`src/rtl/first_cpu_pkg.sv`:
```
// first_cpu_pkg: shared datapath types and helpers for the first_cpu core.
//   alu_op_e     : encoding of the add/subtract select line
//   MAX_STAGES   : upper bound on adder pipeline depth
//   stage_count(): number of pipeline stages for a given width/slice split
package first_cpu_pkg;

   typedef enum logic {
      OP_ADD = 1'b0,
      OP_SUB = 1'b1
   } alu_op_e;

   localparam int MAX_STAGES = 16;

   function automatic int stage_count(input int width, input int slice);
      return width / slice;
   endfunction

endpackage

```
`src/rtl/adder_slice.sv`:
```
// adder_slice: combinational W-bit ripple-carry adder used as one pipeline
// stage of pipelined_add_sub.
//   a, b      in  W  operand slices (b already inverted for subtract)
//   cin       in  1  carry into bit 0
//   s         out W  sum slice
//   cout      out 1  carry out of bit W-1
//   c_msb_in  out 1  carry into bit W-1 (signed-overflow detection)
module adder_slice
   import first_cpu_pkg::*;
#(
   parameter int W = 4
) (
   input  logic [W-1:0] a,
   input  logic [W-1:0] b,
   input  logic         cin,
   output logic [W-1:0] s,
   output logic         cout,
   output logic         c_msb_in
);

   logic [W:0] c;

   always_comb begin
      c    = '0;
      s    = '0;
      c[0] = cin;
      for (int i = 0; i < W; i++) begin
         s[i]   = a[i] ^ b[i] ^ c[i];
         c[i+1] = (a[i] & b[i]) | (c[i] & (a[i] ^ b[i]));
      end
   end

   assign cout     = c[W];
   assign c_msb_in = c[W-1];

endmodule

```
`src/rtl/pipelined_add_sub.sv`:
```
// pipelined_add_sub: WIDTH-bit adder/subtractor split into SLICE-bit ripple
// stages with one register boundary per stage and a valid/ready handshake.
//   clk, rst_n           clock, asynchronous active-low reset
//   in_valid / in_ready  operand handshake (in_ready = pipe advances)
//   a, b, cin, sub       operands, carry/borrow-in, 0 = add / 1 = subtract
//   out_valid/out_ready  result handshake
//   sum, cout, ovf, zero registered result and flags
//
// Stage k resolves bits [k*SLICE +: SLICE]. Its register holds the operand
// bits still to be processed (skew) and the sum bits already resolved
// (deskew), so the last stage register holds the complete aligned result.
module pipelined_add_sub
   import first_cpu_pkg::*;
#(
   parameter int WIDTH = 16,
   parameter int SLICE = 4
) (
   input  logic             clk,
   input  logic             rst_n,
   input  logic             in_valid,
   output logic             in_ready,
   input  logic [WIDTH-1:0] a,
   input  logic [WIDTH-1:0] b,
   input  logic             cin,
   input  logic             sub,
   output logic             out_valid,
   input  logic             out_ready,
   output logic [WIDTH-1:0] sum,
   output logic             cout,
   output logic             ovf,
   output logic             zero
);

   localparam int NSTG = stage_count(WIDTH, SLICE);

   if ((WIDTH % SLICE) != 0 || NSTG < 1 || NSTG > MAX_STAGES) begin : g_bad_param
      $error("pipelined_add_sub: WIDTH must be a multiple of SLICE giving 1..16 stages");
   end

   logic             adv;
   logic             is_sub;
   logic [WIDTH-1:0] b_eff;
   logic             cin_eff;
   logic             c_msb_top;
   logic             ovf_q;
   logic             zero_q;

   // Every stage register moves together; a full output that is not being
   // taken freezes the whole pipe.
   assign adv      = ~out_valid | out_ready;
   assign in_ready = adv;

   // Subtract is a + ~b + ~cin, so cin behaves as an active-high borrow-in.
   assign is_sub  = (alu_op_e'(sub) == OP_SUB);
   assign b_eff   = is_sub ? ~b : b;
   assign cin_eff = is_sub ? ~cin : cin;

   for (genvar k = 0; k < NSTG; k++) begin : g_stg
      logic [SLICE-1:0]       a_sl;
      logic [SLICE-1:0]       b_sl;
      logic [SLICE-1:0]       s_sl;
      logic                   ci;
      logic                   co;
      logic                   v_d;
      logic                   v_q;
      logic                   c_q;
      logic [(k+1)*SLICE-1:0] s_d;
      logic [(k+1)*SLICE-1:0] s_q;

      if (k == 0) begin : g_in
         assign a_sl = a[SLICE-1:0];
         assign b_sl = b_eff[SLICE-1:0];
         assign ci   = cin_eff;
         assign v_d  = in_valid;
         assign s_d  = s_sl;
      end else begin : g_in
         assign a_sl = g_stg[k-1].g_op.a_q[SLICE-1:0];
         assign b_sl = g_stg[k-1].g_op.b_q[SLICE-1:0];
         assign ci   = g_stg[k-1].c_q;
         assign v_d  = g_stg[k-1].v_q;
         assign s_d  = {s_sl, g_stg[k-1].s_q};
      end

      always_ff @(posedge clk or negedge rst_n) begin
         if (!rst_n) begin
            v_q <= 1'b0;
            c_q <= 1'b0;
            s_q <= '0;
         end else if (adv) begin
            v_q <= v_d;
            c_q <= co;
            s_q <= s_d;
         end
      end

      // Skew registers: operand bits for the stages still ahead, with the
      // next stage's slice at the bottom.
      if (k < NSTG - 1) begin : g_op
         localparam int RW = WIDTH - (k + 1) * SLICE;
         logic [RW-1:0] a_d;
         logic [RW-1:0] b_d;
         logic [RW-1:0] a_q;
         logic [RW-1:0] b_q;

         if (k == 0) begin : g_src
            assign a_d = a[WIDTH-1:SLICE];
            assign b_d = b_eff[WIDTH-1:SLICE];
         end else begin : g_src
            assign a_d = g_stg[k-1].g_op.a_q[WIDTH-k*SLICE-1:SLICE];
            assign b_d = g_stg[k-1].g_op.b_q[WIDTH-k*SLICE-1:SLICE];
         end

         always_ff @(posedge clk or negedge rst_n) begin
            if (!rst_n) begin
               a_q <= '0;
               b_q <= '0;
            end else if (adv) begin
               a_q <= a_d;
               b_q <= b_d;
            end
         end
      end

      if (k == NSTG - 1) begin : g_last
         adder_slice #(.W(SLICE)) u_slice (
            .a        (a_sl),
            .b        (b_sl),
            .cin      (ci),
            .s        (s_sl),
            .cout     (co),
            .c_msb_in (c_msb_top)
         );

         always_ff @(posedge clk or negedge rst_n) begin
            if (!rst_n) begin
               ovf_q  <= 1'b0;
               zero_q <= 1'b0;
            end else if (adv) begin
               ovf_q  <= c_msb_top ^ co;
               zero_q <= ~|s_d;
            end
         end
      end else begin : g_mid
         logic c_msb_unused;

         adder_slice #(.W(SLICE)) u_slice (
            .a        (a_sl),
            .b        (b_sl),
            .cin      (ci),
            .s        (s_sl),
            .cout     (co),
            .c_msb_in (c_msb_unused)
         );
      end
   end

   assign out_valid = g_stg[NSTG-1].v_q;
   assign sum       = g_stg[NSTG-1].s_q;
   assign cout      = g_stg[NSTG-1].c_q;
   assign ovf       = ovf_q;
   assign zero      = zero_q;

endmodule

```
`config.mk`:
```
export PLATFORM = asap7
export DESIGN_NAME = pipelined_add_sub
export DESIGN_NICKNAME = d
export VERILOG_FILES = /design/src/rtl/first_cpu_pkg.sv /design/src/rtl/adder_slice.sv /design/src/rtl/pipelined_add_sub.sv
export SDC_FILE = /design/constraint.sdc
export NUM_CORES = 1
export LEC_CHECK = 0
export BUFFER_PORTS_ARGS = -buffer_cell BUFx2_ASAP7_75t_R
export CAP_MARGIN = 30
export CORE_UTILIZATION = 56
export CORNER = BC
export CTS_BUF_LIST = BUFx8_ASAP7_75t_R
export DETAILED_ROUTE_END_ITERATION = 8
export HOLD_SLACK_MARGIN = 5.0
export PLACE_DENSITY_LB_ADDON = 0.25
export SYNTH_ARGS = -nofsm -noshare
export SYNTH_HDL_FRONTEND = slang
export SYNTH_HIERARCHICAL = 1
export SYNTH_MINIMUM_KEEP_SIZE = 0
export SYNTH_SLANG_ARGS = --single-unit
export TNS_END_PERCENT = 30
```
`constraint.sdc`:
```
# times in ps, capacitances in fF
create_clock -name clk -period 340 [get_ports clk]
set_input_delay 51 -clock clk [delete_from_list [all_inputs] [get_ports clk]]
set_output_delay 51 -clock clk [all_outputs]
set_load 1 [all_outputs]
```
==> summary.txt, run 1 <==
Place
  – Buffers on Ports: 58
  – Dpl ws: ~60 ps
  – DP HPWL: approximately 730 um
  – GPL Wtd Cong: 0.511

Finish
  – Final net count: 640
  – Share of layout cells above drive strength 1: 33.8%
  – Inserted Diodes: 0
  – Area delta synth->final: 15.4%

Status
  – Status: finished, final reports clean

Global routing
  – First-pass GRT wire length: between 1500 and 2000 um
  – Number of global-route vias before repair: ~3900
  – Largest net degree at the start of global routing: between 60 and 70
  – Total track usage: under 10%
  – Grt ovf: 0

Power
  – Power, Total: 2.03 mW
  – Power Dens Cells: 25300 nW/um2
  – Logic pwr share: 45.6%
  – Clock Power Share: 13.6%
  – Internal power: approximately 1.3 mW
  – Net Sw Power: about 0.75 mW
  – Sw frac: 36.9%
  – Worst IR Drop VDD: 0.0116 V
  – Reg power frac: 40.8%
  – LEAKAGE: 36.5 nW

Timing
  – Hold Vio Cnt, Final: 0
  – Max_slew headroom: between 60% and 70%
  – RSZ-0062 raised after global routing: false
  – Final period util: about four fifths
  – Setup_tns: 0 ps
  – Fmax: approximately 3600 MHz
  – Worst slew pin tran: 124 ps
  – Slack of the critical path: roughly 65 ps
  – Final slew viol count: 0
  – Worst clock skew: about 2.9 ps
  – Endpoints failing setup: 0
  – Hold WS: ~15 ps
  – Fin crit period: between 200 and 300 ps

Routing
  – Pre-antenna DRT Iters: 2
  – Via density: slightly below 6
  – Wire length on M3: 495 um
  – Initial drt markers: around 110
  – Routed Antenna Nets: 0
  – DR vias: between 3000 and 4000
  – M4 wire len: 95 um
  – Final WL: 995 um
  – Avg WL per Cell: 1.49 um
  – M2 wire length: 371 um
  – DRC: 0

Flow run
  – Max_cap viols: 0

Yosys
  – Area contributors post-synth: DFFASRHQNx1, AO21x1, AND2x2
  – Post-synthesis sequential area ratio: between 50% and 60%
  – Top FF cell, synth: DFFASRHQNx1
  – Async SR Flop Fraction: 100%
  – Cell Area, Synth: 69.4 um2
  – #FFs+latches synth: 98
  – Ys Warns: 36
  – Synth Area per Inst: roughly 0.16 um2
  – Yosys top cell area share: 53.5%
  – Mapped Cells: around 440
  – Post-synth top area cell: DFFASRHQNx1
  – Count of cell types in the netlist: 24

Clock network
  – Max clock buf depth: 2
  – TritonCTS sink count: between 90 and 100
  – Clk Latency, worst-skew pair: 42 ps
  – Post-cts sizing count: 0
  – CTS tree: done
  – Post-CTS Setup Inserts: 0
  – TritonCTS buffer count: 9
  – Cts hold-fix bufs: 0
  – Reg clk slew, reported paths: 14 ps
  – Htree depth: 3
  – Root Buffer: BUFx8

Min path
  – Worst hold path type: primary input to async pin

Critical path
  – CP bufs+invs: 5
  – CP Class: flip-flop to flip-flop
  – Critical Path End Type: flip-flop
  – Worst-path cell chain: INVx1, FAx1, INVx3, FAx1, INVx3, FAx1, INVx3, FAx1, INVx3, NOR3x1, AND5x1, AO32x1
  – Max stage delay cell, worst path: FAx1
  – Max FO, Critical Path: 2
  – Critical Path RT: 368 ps
  – R2r setup slk: 65 ps
  – Family with the most delay on the worst path: adder cells
  – Worst EP arrival: between 300 and 400 ps
  – Critical path launch point type: flip-flop
  – Worst stage delay on the critical path: 44 ps

Die
  – Initial Util: 58.0%
  – Die H: between 10 and 15 um
  – Core area: 120 um2
  – Core Rows: 40
  – I/O pins: 59
  – Die X: ~13 um
  – Die area: around 170 um2
## worst reg2reg max path, stage by stage (launching register included)
cell and delay (ps):
DFFASRHQNx1 40, INVx1 13, FAx1 27, INVx3 8, FAx1 22, INVx3 8, FAx1 22, INVx3 10
FAx1 44, INVx3 9, NOR3x1 9, AND5x1 30, AO32x1 18
## final cells by class
type / count / area, um2
Tie cell: 98 / 4.29
Clock inverter: 5 / 0.394
Multi-Input combinational cell: 233 / 24.9
Sequential cell: 98 / 37.1
Timing Repair Buffer: 65 / 4.96
Inverter: 81 / 4.52
Tap cell: 80 / 2.33
Fill cell: 643 / 39.5
Clock buffer: 9 / 1.57
## cell families (layout without fill, tap and decap cells)
family,count (synthesis),in the layout,synth area share [%]
AOI/OAI and AO/OA,97,97,13.8
xor gates and xnor gates,18,18,4.16
adders and majority gates,16,16,4.71
buffers and inverters,103,160,10.5
DFF,98,98,53.5
other,1,98,0.0630
and+or+nand+nor,102,102,13.2
## sequential cells by signal, indices dropped and copies added (netlist names)
signal and count:
g_stg.g_op.b_q 24, out_valid 1, sum 16, g_stg.g_op.a_q 24, g_stg.v_q 3, g_stg.s_q 24, ovf 1, zero 1
g_stg.c_q 3, cout 1
## layout by cell type (no fill, tap or decap), drive strengths merged
| master | count |
|---|---|
| DFFASRHQN | 98 |
| TIEHI | 98 |
| INV | 86 |
| BUF | 74 |
| AO21 | 46 |
| AND2 | 40 |
| NOR2 | 30 |
| NAND2 | 28 |
| OA21 | 27 |
| AOI21 | 23 |
| XOR2 | 18 |
| FA | 16 |
| AND5 | 2 |
| AND4 | 1 |
| NOR3 | 1 |
| AO32 | 1 |
## power groups by stage
stage	Clock (mW)	Combinational [mW]	Sequential (mW)
global placement	0	0.915	0.836
floorplan	0	0.839	0.824
finish	0.275	0.924	0.827
CTS	0.279	0.931	0.828
global route	0.290	0.978	0.838
detailed placement	0	0.928	0.838
## final timing paths
| check | start | end | cells past startpoint |
|---|---|---|---|
| setup / recovery | g_stg[2].g_op.b_q[0] | zero | 12 |
| min in group clk | a[14] | g_stg[0].g_op.a_q[10] | 2 |
| setup reg to reg | g_stg[2].g_op.b_q[0] | zero | 12 |
| hold reg to reg | g_stg[1].s_q[0] | g_stg[2].s_q[0] | 1 |
| max in group asynchronous | rst_n | g_stg[2].g_op.a_q[0] | 2 |
| hold / removal | rst_n | g_stg[2].s_q[5] | 1 |
## synthesized netlist by cell type, types with 6 or more instances
master	n
AND2x2	40
AO21x1	45
AOI21x1	23
BUFx2	6
BUFx6f	10
DFFASRHQNx1	98
FAx1	16
INVx1	48
INVx3	32
NAND2x1	28
NOR2x1	29
OA21x2	27
XOR2x2	18
## layer usage
metal / share of wire, % / GRT usage (%)
M2: 37 / 17.7
M3: 50 / 14.7
M4: 9.5 / 2.69
M5: 3.3 / 2.40
M6: 0 / 0
M7: 0 / 0
## stage by stage
step / utilization [%] / std cells / area (um2)
2_1_floorplan: - / 532 / 73.6
3_3_place_gp: 65.3 / 655 / 78.1
3_5_place_dp: 65.3 / 655 / 78.1
4_1_cts: 67.0 / 669 / 80.1
5_1_grt: 67.0 / 669 / 80.1
6_report: 67.0 / 669 / 80.1
Power figures use the tool's default switching activity.
==> run 2, diff against run 1 <==
Clock period 340 ps to 290 ps, I/O delays scaled along.
==> summary.txt, run 2 (synthesis gave the netlist of run 1 again) <==
Critical path
  – Critical Path RT: about 320 ps
  – Max FO, Critical Path: 2
  – R2r setup slk: 14 ps
  – Critical path launch point type: flip-flop
  – Family with the most delay on the worst path: adder cells
  – Worst-path cell chain: INVx1, FAx1, INVx3, FAx1, INVx3, FAx1, INVx3, FAx1, INVx3, NOR3x1, AND5x1, AO32x1
  – Critical Path End Type: flip-flop
  – RR Endpoint: zero
  – FF-to-FF Start: g_stg[2].g_op.b_q[0]
  – Max stage delay cell, worst path: FAx1
  – R2r worst-path depth: 12
  – Worst stage delay on the critical path: approximately 43 ps
  – CP Class: flip-flop to flip-flop
  – Worst EP arrival: 303 ps
  – Critical Path Stages: 12
  – CP bufs+invs: 5

Clock network
  – TritonCTS buffer count: 9
  – Reg clk slew, reported paths: 14 ps
  – CTS tree: done
  – Clk Latency, worst-skew pair: 42 ps
  – Max clock buf depth: 2
  – TritonCTS sink count: between 90 and 100
  – Htree depth: 3
  – Root Buffer: BUFx8
  – Post-CTS Setup Inserts: 0
  – Post-cts sizing count: 0
  – Cts hold-fix bufs: 0

Finish
  – Finished Cell Area: between 80 and 90 um2
  – Area delta synth->final: 15.8%
  – Most frequent cells in the layout: DFFASRHQNx1, TIEHIx1, BUFx2, INVx1, AO21x1
  – Area of the multi-input gates: 24.9 um2
  – FILL cells: 633
  – Final std cells w/o fill: 671
  – Inserted Diodes: 0
  – Storage cell area: about 37 um2
  – Final net count: between 600 and 700
  – Share of layout cells above drive strength 1: 33.8%
  – Largest regs: g_stg.g_op.a_q (24), g_stg.g_op.b_q (24), g_stg.s_q (24)

Place
  – Placed Instances: 655
  – Placed inst area: 78.2 um2
  – Buffers on Ports: between 50 and 60
  – GPL Wtd Cong: 0.506
  – DP HPWL: about 700 um

Routing
  – DR vias: 3863
  – DRC: 0
  – Pre-antenna DRT Iters: 3
  – Final WL: 977 um
  – Routed Antenna Nets: 0
  – Via density: 5.76
  – Initial drt markers: 130
  – Avg WL per Cell: between 1 and 1.5 um

Status
  – Status: finished, final reports clean

Power
  – Logic pwr share: between 40% and 50%
  – Reg power frac: approximately two fifths
  – Clock Power Share: 14.0%
  – Worst IR Drop VDD: about 0.015 V
  – LEAKAGE: about 37 nW
  – Internal power: between 1.5 and 2 mW
  – Sw frac: 36.6%
  – Power Dens Cells: 29700 nW/um2
  – Net Sw Power: 0.873 mW

Die
  – Die H: about 13 um
  – I/O pins: 59
  – Core area: 120 um2
  – Die X: around 13 um
  – Core Rows: 40
  – Initial Util: 58.0%
  – Die area: 172 um2

Min path
  – Worst hold start: a[14]
  – Hold path cells: 2
  – Hold Crit Endpoint: g_stg[0].g_op.a_q[10]
  – Worst hold path type: primary input to flip-flop

Timing
  – Fmax: roughly 3600 MHz
  – Final period util: between 90 and 100%
  – Setup_tns: 0 ps
  – Fin crit period: roughly 280 ps
  – Endpoints failing setup: 0
  – RSZ-0062 raised after global routing: false
  – Worst slew pin tran: 300 ps
  – Hold Vio Cnt, Final: 0
  – Max_slew headroom: a little over 6%
  – Worst clock skew: between 3 and 4 ps
  – Final slew viol count: 0

Global routing
  – Grt ovf: 0
  – Largest net degree at the start of global routing: between 90 and 100
  – Number of global-route vias before repair: 3702
  – Total track usage: 7.32%
  – First-pass GRT wire length: between 1500 and 2000 um

Flow run
  – Max_cap viols: 0
==> run 2: cell types whose count changed in the layout (fill, tap and decap cells not counted), sizes merged <==
cell	before	now
INV	86	87
BUF	74	75
==> run 2: power groups by stage <==
stage | clock network, mW | registers [mW] | logic [mW]
2_1_floorplan | 0 | 0.966 | 0.984
3_3_place_gp | 0 | 0.981 | 1.07
5_1_grt | 0.354 | 0.984 | 1.14
3_5_place_dp | 0 | 0.985 | 1.09
4_1_cts | 0.339 | 0.973 | 1.09
6_report | 0.335 | 0.972 | 1.08
==> run 2: metrics by stage <==
step | setup WS [ps] | power, mW | utilization, % | hold slack (ps)
floorplan | 17.2 | 1.95 | - | 26.6
global placement | 23.4 | 2.05 | 65.4 | 38.2
detailed placement | 16.4 | 2.07 | 65.4 | 37.4
CTS | 13.0 | 2.40 | 67.2 | 12.9
global route | 4.21 | 2.48 | 67.2 | 11.4
finish | 14.1 | 2.39 | 67.2 | 13.3
==> run 2: layout make-up <==
type	count	share of cell area [%]
Sequential cell	98	46.2
Multi-Input combinational cell	233	30.9
Timing Repair Buffer	65	6.31
Inverter	81	5.62
Tie cell	98	5.33
Tap cell	80	2.90
Clock buffer	10	2.18
Clock inverter	6	0.490
==> run 2: how the worst max path moves through the flow <==
stage | startpoint | endpoint | slack [ps]
detailed placement | g_stg[2].g_op.b_q[0] | zero | 16
floorplan | sub | g_stg[0].s_q[3] | 17
CTS | g_stg[2].g_op.b_q[0] | zero | 13
global placement | g_stg[2].g_op.b_q[0] | zero | 23
finish | g_stg[2].g_op.b_q[0] | zero | 14
global route | g_stg[2].g_op.b_q[0] | zero | 4
==> run 2: layer usage <==
layer | GRT usage, % | wire [um] | vias up
M6 | 0 | 3 | 0
M4 | 2.33 | 89 | 42
M7 | 0 | 0 | -
M2 | 17.5 | 365 | 2134
M5 | 3.26 | 44 | 2
M1 | - | - | 1484
M3 | 13.3 | 474 | 201
==> run 3, diff against run 2 <==
Settings changed: ABC_AREA from default to 1.
==> summary.txt, run 3 <==
Global routing
  – Largest net degree at the start of global routing: 101
  – Number of global-route vias before repair: 3772
  – First-pass GRT wire length: between 1500 and 2000 um
  – Grt ovf: 0
  – Total track usage: 7.25%

Die
  – Core area: 124 um2
  – Core Rows: 41
  – I/O pins: 59
  – Initial Util: 56.9%
  – Die area: 175 um2
  – Die X: about 13 um
  – Die H: 13.2 um

Timing
  – Endpoints failing setup: 0
  – Final slew viol count: 0
  – Worst clock skew: ~2.5 ps
  – RSZ-0062 raised after global routing: false
  – Max_slew headroom: 26.4%
  – Final period util: 84.8%
  – Fmax: 4070 MHz
  – Worst slew pin tran: 236 ps
  – Hold Vio Cnt, Final: 0
  – Fin crit period: 246 ps
  – Setup_tns: 0 ps

Yosys
  – Simple-Gate Fraction of Synth Area: 13.9%
  – Count of cell types in the netlist: 21
  – Most frequent cell after synthesis: DFFASRHQNx1
  – Top FF cell, synth: DFFASRHQNx1
  – Synth Area per Inst: 0.156 um2
  – Largest family of logic cells by synthesized area: simple AND/OR/NAND/NOR gates
  – Compound-gate portion of the synthesized area: 13.1%
  – Post-synthesis xor/xnor area fraction: 4.10%
  – Async SR Flop Fraction: 100%
  – Post-synthesis sequential area ratio: 52.8%
  – #FFs+latches synth: approximately 100
  – Ys Warns: 36
  – Yosys top cell area share: between 50% and 60%
  – Area share of fa/ha/maj cells after synthesis: about 4.6%
  – Top cells by count, synth: DFFASRHQNx1, NOR2x1, AO21x1
  – Cell Area, Synth: approximately 70 um2
  – Post-synth top area cell: DFFASRHQNx1
  – Mapped Cells: 450
  – Area contributors post-synth: DFFASRHQNx1, NOR2x1, AO21x1

Clock network
  – Htree depth: 3
  – Post-CTS Setup Inserts: 0
  – Clk Latency, worst-skew pair: ~40 ps
  – Cts hold-fix bufs: 0
  – Post-cts sizing count: 0
  – Max clock buf depth: 2
  – TritonCTS buffer count: 9
  – Reg clk slew, reported paths: 14 ps
  – CTS tree: done
  – TritonCTS sink count: 98
  – Root Buffer: BUFx8

Critical path
  – Worst-path cell chain: INVx1, FAx1, INVx3, FAx1, INVx3, FAx1, INVx3, FAx1, INVx3, NOR3x1, NAND3x1, OAI21x1
  – Critical Path RT: 326 ps
  – Critical Path End Type: flip-flop
  – Critical path launch point type: flip-flop
  – Max FO, Critical Path: 2
  – Max stage delay cell, worst path: FAx1
  – CP Class: flip-flop to flip-flop
  – Worst EP arrival: 282 ps
  – Worst stage delay on the critical path: 45 ps

Status
  – Status: finished, final reports clean

Finish
  – FILL cells: ~700
  – Inserted Diodes: 0
  – Final core occ: 65.7%
  – Final net count: approximately 660
  – Largest regs: g_stg.g_op.a_q (24), g_stg.g_op.b_q (24), g_stg.s_q (24)
  – Most frequent cells in the layout: DFFASRHQNx1, TIEHIx1, NOR2x1, AO21x1, BUFx2
  – Area delta synth->final: 15.4%
  – Share of layout cells above drive strength 1: 29.5%

Routing
  – Initial drt markers: around 130
  – Final WL: between 900 and 1000 um
  – DR vias: 3843
  – Pre-antenna DRT Iters: 3
  – Avg WL per Cell: 1.38 um
  – DRC: 0
  – Routed Antenna Nets: 0
  – Via density: about 5.6

Place
  – Buffers on Ports: 58
  – GPL Wtd Cong: 0.522
  – DP HPWL: ~700 um

Power
  – LEAKAGE: 35.8 nW
  – Power, Total: 2.50 mW
  – Worst IR Drop VDD: 0.0156 V
  – Power Dens Cells: 30700 nW/um2

Flow run
  – Max_cap viols: 0

Min path
  – Worst hold path type: primary input to flip-flop
==> run 3: changes by cell type after synthesis, moves of 3 or more <==
cell,delta
BUFx3,-3
NOR2x1,+39
INVx1,+7
BUFx4f,+4
AO21x1,+22
AOI21x1,-10
OA21x2,-26
BUFx6f,+3
BUFx2,-3
AO21x2,+15
AND2x2,-12
NAND2x1,-21
==> run 3: final timing paths <==
path	from	endpoint	slack (ps)	cells past startpoint
min in group asynchronous	rst_n	sum[9]	27	1
min	a[14]	g_stg[0].g_op.a_q[10]	14	2
max	g_stg[2].g_op.b_q[0]	zero	44	12
max reg2reg	g_stg[2].g_op.b_q[0]	zero	44	12
min reg2reg	g_stg[0].s_q[3]	g_stg[1].s_q[3]	38	1
max in group asynchronous	rst_n	g_stg[0].g_op.a_q[0]	188	2
==> run 3: cell families after synthesis <==
logic type,Yosys count
flip-flops,98
AO/OA/AOI/OAI,98
buffers and inverters,111
AND/OR/NAND/NOR,108
XOR/XNOR,18
other,1
adder cells (fa/ha/maj),16
==> run 3: metrics by stage <==
step | hold slack [ps] | worst slack (ps) | std cells | cell area [um2]
global placement | 38.2 | 35.7 | 672 | 79.0
detailed placement | 38.2 | 32.5 | 672 | 79.0
floorplan | 26.6 | 23.3 | 547 | 74.6
global route | 11.4 | 30.9 | 688 | 81.2
CTS | 13.3 | 42.9 | 688 | 81.2
finish | 14.0 | 44.1 | 688 | 81.2
==> run 3: where the power goes <==
part / switching, mW / total [mW] / internal (mW)
Clock: 0.170 / 0.348 / 0.178
Sequential: 0.138 / 0.976 / 0.838
Combinational: 0.618 / 1.17 / 0.555
Total: 0.925 / 2.50 / 1.57
==> run 3: area by class of cell <==
type / instances / area [um2] / area share, %
Sequential cell: 98 / 37.1 / 45.7
Tap cell: 82 / 2.39 / 2.94
Clock inverter: 5 / 0.335 / 0.413
Tie cell: 98 / 4.29 / 5.28
Timing Repair Buffer: 66 / 5.16 / 6.35
Inverter: 88 / 4.81 / 5.92
Multi-Input combinational cell: 240 / 25.2 / 31.0
Clock buffer: 11 / 1.92 / 2.37
==> run 3: critical path, delay by kind of cell (launching register included) <==
family / cells / cell delay (ps)
adders and majority gates: 4 / 114
buffers and inverters: 5 / 50
DFF: 1 / 40
and+or+nand+nor: 2 / 27
AOI/OAI and AO/OA: 1 / 8
==> run 3: layer usage <==
| layer | up-vias | part of all wire (%) | wire length (um) | GRT usage, % |
|---|---|---|---|---|
| M1 | 1517 | - | - | - |
| M2 | 2125 | 43 | 408 | 18.0 |
| M3 | 168 | 46 | 434 | 13.1 |
| M4 | 33 | 7.6 | 72 | 1.94 |
| M5 | 0 | 3.8 | 36 | 3.19 |
| M6 | 0 | 0 | 0 | 0 |
| M7 | - | 0 | 0 | 0 |
